--- config.mk ---
export PLATFORM = ihp-sg13g2
export DESIGN_NAME = inc16_scheduler
export DESIGN_NICKNAME = d
export VERILOG_FILES = /design/src/rtl/inc16_scheduler.sv
export SDC_FILE = /design/constraint.sdc
export NUM_CORES = 1
export LEC_CHECK = 0
export ABC_AREA = 1
export BUFFER_PORTS_ARGS = -buffer_cell sg13g2_buf_2
export CAP_MARGIN = 40
export CORE_ASPECT_RATIO = 2
export CORE_MARGIN = 24
export CORE_UTILIZATION = 40
export DETAILED_ROUTE_END_ITERATION = 7
export HOLD_SLACK_MARGIN = 0.08
export PLACE_DENSITY_LB_ADDON = 0.2
export REMOVE_ABC_BUFFERS = 1
export SYNTH_ARGS = -nofsm -noshare
export SYNTH_HDL_FRONTEND = slang
export SYNTH_SLANG_ARGS = --single-unit
--- constraint.sdc ---
create_clock -name clk -period 4.19 [get_ports clk]
set_input_delay 1.0475 -clock clk [delete_from_list [all_inputs] [get_ports clk]]
set_output_delay 1.0475 -clock clk [all_outputs]
set_load 0.05 [all_outputs]
--- src/rtl/inc16_scheduler.sv ---
// Round-robin scheduler sharing one WIDTH-bit +1 ripple incrementer among NREQ requesters.
// Latency: 3 cycles per operation (IDLE grant -> CALC -> RESP with 1-cycle registered ack).
// Backpressure: requesters hold req/operand until ack; req is only sampled while idle.
module inc16_scheduler #(
  parameter int NREQ  = 4,
  parameter int WIDTH = 16,
  localparam int IW   = (NREQ > 1) ? $clog2(NREQ) : 1
) (
  input  logic                    clk,
  input  logic                    reset,
  input  logic [NREQ-1:0]         req,
  input  logic [NREQ*WIDTH-1:0]   operand,
  output logic [NREQ-1:0]         ack,
  output logic [WIDTH-1:0]        result,
  output logic                    ovf,
  output logic [IW-1:0]           owner,
  output logic                    busy
);

  typedef enum logic [1:0] {
    S_IDLE = 2'd0,
    S_CALC = 2'd1,
    S_RESP = 2'd2
  } state_t;

  localparam logic [NREQ-1:0] ONE_HOT_0 = {{(NREQ-1){1'b0}}, 1'b1};
  localparam logic [IW-1:0]   LAST_IDX  = IW'(NREQ - 1);

  state_t            state;
  state_t            state_nxt;
  logic [IW-1:0]     rr_ptr;
  logic [IW-1:0]     scan_idx;
  logic [IW-1:0]     win_idx;
  logic              win_vld;
  logic              grant;
  logic [NREQ-1:0]   ack_nxt;
  logic [NREQ-1:0]   ack_reg;
  logic [WIDTH-1:0]  op_reg;
  logic [WIDTH-1:0]  res_reg;
  logic              ovf_reg;
  logic [WIDTH-1:0]  inc_sum;
  logic [WIDTH:0]    carry;

  // Round-robin pick: scan rr_ptr+1, rr_ptr+2, ... wrapping at NREQ, first set req wins.
  always_comb begin
    win_vld  = 1'b0;
    win_idx  = '0;
    scan_idx = rr_ptr;
    for (int k = 0; k < NREQ; k++) begin
      scan_idx = (scan_idx == LAST_IDX) ? '0 : scan_idx + 1'b1;
      if (!win_vld && req[scan_idx]) begin
        win_vld = 1'b1;
        win_idx = scan_idx;
      end
    end
  end

  // Shared incrementer: half-adder ripple chain with the +1 injected as carry-in.
  assign carry[0] = 1'b1;
  for (genvar i = 0; i < WIDTH; i++) begin : g_ha
    assign inc_sum[i]   = op_reg[i] ^ carry[i];
    assign carry[i+1]   = op_reg[i] & carry[i];
  end

  // Next-state, grant strobe and the ack pattern to register on entry to RESP.
  always_comb begin
    state_nxt = state;
    grant     = 1'b0;
    ack_nxt   = '0;
    case (state)
      S_IDLE: begin
        if (win_vld) begin
          grant     = 1'b1;
          state_nxt = S_CALC;
        end
      end
      S_CALC: begin
        ack_nxt   = ONE_HOT_0 << owner;
        state_nxt = S_RESP;
      end
      S_RESP: begin
        state_nxt = S_IDLE;
      end
      default: begin
        state_nxt = S_IDLE;
      end
    endcase
  end

  // State register; reset aborts any operation in flight.
  always_ff @(posedge clk or posedge reset) begin
    if (reset) begin
      state <= S_IDLE;
    end else begin
      state <= state_nxt;
    end
  end

  // On grant, remember the winner and take a private copy of its operand.
  always_ff @(posedge clk or posedge reset) begin
    if (reset) begin
      rr_ptr <= LAST_IDX;
      owner  <= '0;
      op_reg <= '0;
    end else if (grant) begin
      rr_ptr <= win_idx;
      owner  <= win_idx;
      op_reg <= operand[win_idx*WIDTH +: WIDTH];
    end
  end

  // Capture the increment in CALC; result/ovf then hold until the next operation.
  always_ff @(posedge clk or posedge reset) begin
    if (reset) begin
      res_reg <= '0;
      ovf_reg <= 1'b0;
      ack_reg <= '0;
    end else begin
      ack_reg <= ack_nxt;
      if (state == S_CALC) begin
        res_reg <= inc_sum;
        ovf_reg <= carry[WIDTH];
      end
    end
  end

  assign ack    = ack_reg;
  assign result = res_reg;
  assign ovf    = ovf_reg;
  assign busy   = (state != S_IDLE);

endmodule
==> results of run 1 <==
-- Yosys cell counts, drive strengths merged --
| cell | number |
|---|---|
| nand4 | 2 |
| nor3 | 9 |
| nor2 | 20 |
| a21o | 2 |
| and3 | 1 |
| xnor2 | 3 |
| inv | 68 |
| a21oi | 13 |
| o21ai | 46 |
| buf | 17 |
| nand2 | 104 |
| nand3b | 1 |
| dfrbpq | 43 |
| and2 | 1 |
| nand2b | 5 |
| nand3 | 28 |
-- per-stage QoR --
step | hold slack (ns) | cell area, um^2 | instances | util
global route | 0.3072 | 5735 | 481 | 0.5163
detailed placement | 0.2846 | 5496 | 467 | 0.4947
CTS | 0.2945 | 5735 | 481 | 0.5163
global placement | 0.2761 | 5496 | 467 | 0.4947
floorplan | 0.2869 | 4449 | 346 | -
finish | 0.2900 | 5735 | 481 | 0.5163
-- final timing paths --
check / slack [ns] / depth (start not counted) / startpoint / end
worst max-delay path: 1.59 / 16 / req[3] / op_reg[9]$_DFFE_PP0P_
worst min-delay path: 0.29 / 2 / result[6]$_DFFE_PP0P_ / result[6]$_DFFE_PP0P_
worst max register to register: 2.15 / 15 / rr_ptr[0]$_DFFE_PP1P_ / op_reg[9]$_DFFE_PP0P_
worst min register to register: 0.29 / 2 / result[6]$_DFFE_PP0P_ / result[6]$_DFFE_PP0P_
max in group asynchronous: 2.25 / 5 / reset / op_reg[7]$_DFFE_PP0P_
min in group asynchronous: 1.17 / 2 / reset / op_reg[0]$_DFFE_PP0P_
-- worst max-delay path: cells and delay by family --
kind | cells | cell delay [ns]
buf+inv | 6 | 0.78
compound gates | 3 | 0.25
simple gates | 7 | 0.58
-- logic make-up (layout without fill, tap and decap cells) --
group / Yosys count / count (layout)
xor gates and xnor gates: 3 / 3
DFF: 43 / 43
and+or+nand+nor: 171 / 171
buffers and inverters: 85 / 203
AOI/OAI and AO/OA: 61 / 61
-- layer usage --
layer | global-route usage | vias to the layer above | wire, um
Metal5 | 0 | - | 0
Metal4 | 0.0005725 | 0 | 126
Metal3 | 0.08356 | 36 | 4125
Metal2 | 0.1603 | 1020 | 6010
Metal1 | - | 1388 | -
-- power by group --
part	switching (mW)	internal, mW
sequential	0.0719	0.835
clock	0.103	0.161
combinational	0.668	0.330
-- layout make-up --
class | count | area (um^2) | area share
timing repair buffer | 121 | 1047 | 0.1825
clock buffer | 9 | 212.3 | 0.03701
multi-input combinational | 235 | 1972 | 0.3439
sequential | 43 | 2107 | 0.3673
inverter | 68 | 370.1 | 0.06454
clock inverter | 5 | 27.22 | 0.004745
==> metrics.cfg, run 1 <==
[sta]
fmax_mhz=385.2
hold_viol=0
finalSetupViolCount=0
timing.final.crit_share=0.6196
slew_headroom=0.9013
period_needed_ns=2.596
tightest_slew_ns=0.2474
setup_ws_ns=1.594
grt_setup_unrepaired=false
skew_ns=0.003307
totalNegativeSetupSlack_ns=0
slew_viol_final=0
drv_fanout=0

[setup_path]
critPathSlowestCell=buf_1
crit_fanout=8
start_kind=input pin
critical_path_required_ns=4.24
crit_chain=buf_2, inv_1, o21ai_1, and2_1, a21oi_1, nand2b_1, nand3_1, nand2_1, buf_1, buf_1, buf_1, buf_1, nand2_1, o21ai_1, nand2_1, nand3_1
max_stage_delay_ns=0.18
criticalPathCategory=in -> reg
cp_common_cell=buf_1
cp.arrival_ns=2.65
cp-end-kind=flip-flop

[floorplan]
die-area_mm2=0.02467
start_util=0.4127
num_rows=39
die_width_um=123.7
fp.coreArea_mm2=0.01111
ioPinCount=94
n_tap_cell=0
die_h_um=199.4

[synth]
synth_compound_area_frac=0.1235
synth_area_per_cell_um2=12.63
synth.distinct_cells=21
synth_comb_area_leader=simple AND/OR/NAND/NOR gates
synthTopCellsByArea=dfrbpq_1 46%, nand2_1 16%, o21ai_1 9.1%
yosysTopAreaCell=dfrbpq_1
synth_area_mm2=0.004585
synth_top_area_frac=0.4594
yosysWarnings=1
ys_seq_area_frac=0.4594
synth-simple-area-share=0.2972
ys_ff_latch=43
synthCells=363
synthMuxAreaShare=0
synth-xor-area-share=0.009497

[clock_network]
cts_buffer_depth=2
root_buffer=buf_8
cts_buffers=9
cts.sinks=43
hold_buffers=0
clk_latency_ns=0.17
cts_setup_buffers=0
path_clk_slew_ns=0.03
cts_tree=built
htreeDepth=3
postCtsResizedCells=0

[layout]
drive_above_1_share=0.2225
mostFrequentLayoutCells=103 x nand2_1, 93 x buf_2, 73 x inv_1
num_antenna_cells=0
fin_nets=548
nFillCells=727
syn2layout_area_growth_pct=25.09
layout_commonest_cell=nand2_1

[outcome]
outcome=complete, no violations

[min_path]
hp-class=reg -> reg

[global_routing]
grt_usage=0.05860
grt_pass1_wl_um=15850
grt_max_degree=9
antenna_found_initial=0
grt-ovfl-total=0
grt_pass1_vias=2476

[route]
wirelength_um=10260
drc_errors=0
ant_nets=0
via_count=2444
viasPerCell=5.081
drt-initial-drc-count=115
wl_per_cell_um=21.33
firstDrtPassIters=4

[pwr]
p_leak_nw=352.0
peakVddDrop_uv=3145
power.density_mw_per_mm2=378.2
finalPower_mw=2.169

[job]
drv_cap=0

[placement]
pre_cts_slack_ns=1.439
dpl.hpwl_um=8715
port_buffers=93
gp_congestion=0.5403

Power figures use the tool's default switching activity.
==> run 2: changes to the inputs <==
- clock period: 4.19 -> 2.2 ns (I/O delays scaled with it)
==> run 2 against run 1 <==
Clock power up 90%. Core utilization is 0.16 points higher. Register-to-register slack worse by 1.6 ns. Total power up 92%. Global-route usage is 0.070 points higher. Sequential share of layout area shrank 0.12 points. Highest routed layer unchanged.
==> metrics.cfg, run 2 (synthesis gave the netlist of run 1 again) <==
[layout]
postLayoutCellArea_mm2=0.005753  ; +0.32%
num_antenna_cells=0  ; unchanged
syn2layout_area_growth_pct=25.48
nFillCells=705  ; -3.0%
regArea_mm2=0.002107  ; unchanged
layout_commonest_cell=nand2_1
drive_above_1_share=0.2257  ; +0.003220
multi_input_area_mm2=0.001972  ; unchanged
final_core_util=0.5179  ; +0.001633
mostFrequentLayoutCells=103 x nand2_1, 95 x buf_2, 73 x inv_1
fin_nets=550  ; +0.36%

[clock_network]
postCtsResizedCells=0  ; unchanged
path_clk_slew_ns=0.03  ; about the same
clk_latency_ns=0.17  ; about the same
cts_buffer_depth=2  ; unchanged
cts_tree=built
root_buffer=buf_8
cts.sinks=43  ; unchanged
cts_setup_buffers=0  ; unchanged
hold_buffers=0  ; unchanged
htreeDepth=3  ; unchanged
cts_buffers=9  ; unchanged

[route]
wl_per_cell_um=21.38  ; +0.24%
wl_metal4_um=157  ; +25%
top_layer=Metal4
firstDrtPassIters=4  ; unchanged
wl_metal3_um=4192  ; +1.6%
wl_metal2_um=5978  ; -0.53%
drt-initial-drc-count=131  ; +14%
viasPerCell=5.021  ; -1.2%
drc_errors=0  ; unchanged
via_count=2425  ; -0.78%
ant_nets=0  ; unchanged
wirelength_um=10330  ; +0.65%

[min_path]
hp-start=owner[1]$_DFFE_PP0P_
hp-class=reg -> reg

[global_routing]
grt_max_degree=9  ; unchanged
antenna_found_initial=0  ; unchanged
grt-ovfl-total=0  ; unchanged
grt_usage=0.05930  ; +0.0006971
grt_pass1_vias=2436  ; -1.6%
grt_pass1_wl_um=15970  ; +0.77%

[floorplan]
start_util=0.4127  ; unchanged
die-area_mm2=0.02467  ; unchanged
fp.coreArea_mm2=0.01111  ; unchanged
die_width_um=123.7  ; unchanged
ioPinCount=94  ; unchanged
n_tap_cell=0  ; unchanged
die_h_um=199.4  ; unchanged
num_rows=39  ; unchanged

[setup_path]
criticalPathCategory=in -> reg
cp.arrival_ns=1.78  ; -0.87 ns
crit_fanout=8  ; unchanged
critPathSlowestCell=buf_2
crit_chain=buf_2, inv_1, o21ai_1, and2_1, a21oi_1, nand3b_1, nand3_1, nand2_1, buf_2, buf_1, o21ai_1, nand2_1, nand3_1
max_stage_delay_ns=0.15  ; -0.03 ns
start_kind=input pin
cp-startpoint=req[3]
reg2reg_from=rr_ptr[0]$_DFFE_PP1P_
cp-end-kind=flip-flop
critical_path_required_ns=2.26  ; -1.98 ns
cp.buffers_inverters=4  ; -2
cp_top_family=simple AND/OR/NAND/NOR gates

[sta]
grt_setup_unrepaired=false
drv_fanout=0  ; unchanged
hold_viol=0  ; unchanged
finalSetupViolCount=0  ; unchanged
skew_ns=0.004240  ; +0.0009331 ns
setup_ws_ns=0.4783  ; -1.115 ns
period_needed_ns=1.722
fin_hold_ws_ns=0.2868  ; -0.003187 ns
fmax_mhz=580.8
timing.final.crit_share=0.7826
tightest_slew_ns=0.2920  ; +0.04464 ns
slew_viol_final=0  ; unchanged
slew_headroom=0.8835  ; -0.01780

[placement]
placed_cell_area_mm2=0.005514  ; +0.33%
pre_cts_slack_ns=0.3011  ; -1.138 ns
port_buffers=93  ; unchanged
dpl.hpwl_um=8746  ; +0.35%
gp_congestion=0.5450  ; +0.87%

[pwr]
power.density_mw_per_mm2=724.0  ; +91%
peakVddDrop_uv=6148  ; +96%
p_leak_nw=353.6  ; +0.44%
finalPower_mw=4.165  ; +92%

[job]
drv_cap=0  ; unchanged

[outcome]
outcome=complete, no violations

run 2: per-layer routing:
| metal | GRT usage | up-vias |
|---|---|---|
| Metal2 | 0.1611 | 1003 |
| Metal5 | 0 | - |
| Metal4 | 0.001718 | 0 |
| Metal3 | 0.08456 | 22 |
| Metal1 | - | 1400 |
run 2: per-stage QoR:
stage	setup TNS (ns)	cells
6_report	0	483
3_5_place_dp	0	469
4_1_cts	0	483
2_1_floorplan	-1.846	346
5_1_grt	0	483
3_3_place_gp	0	469
run 2: final cells by class:
class,count,share of cell area
clock buffer,9,0.03690
clock inverter,5,0.004730
inverter,68,0.06433
multi-input combinational,235,0.3428
sequential,43,0.3661
timing repair buffer,123,0.1851
run 2: path summary, 6_finish.rpt:
kind | to | slack (ns) | depth (start not counted)
min in group asynchronous | op_reg[10]$_DFFE_PP0P_ | 0.73 | 2
max reg2reg | op_reg[12]$_DFFE_PP0P_ | 0.54 | 12
min reg2reg | ack[0]$_DFF_PP0_ | 0.29 | 1
max | op_reg[12]$_DFFE_PP0P_ | 0.48 | 13
min | ack[0]$_DFF_PP0_ | 0.29 | 1
max in group asynchronous | op_reg[4]$_DFFE_PP0P_ | 0.99 | 4
run 2: power breakdown:
| part | total (mW) | internal, mW | switching, mW |
|---|---|---|---|
| combinational | 1.93 | 0.639 | 1.29 |
| clock | 0.504 | 0.307 | 0.196 |
| sequential | 1.73 | 1.59 | 0.138 |
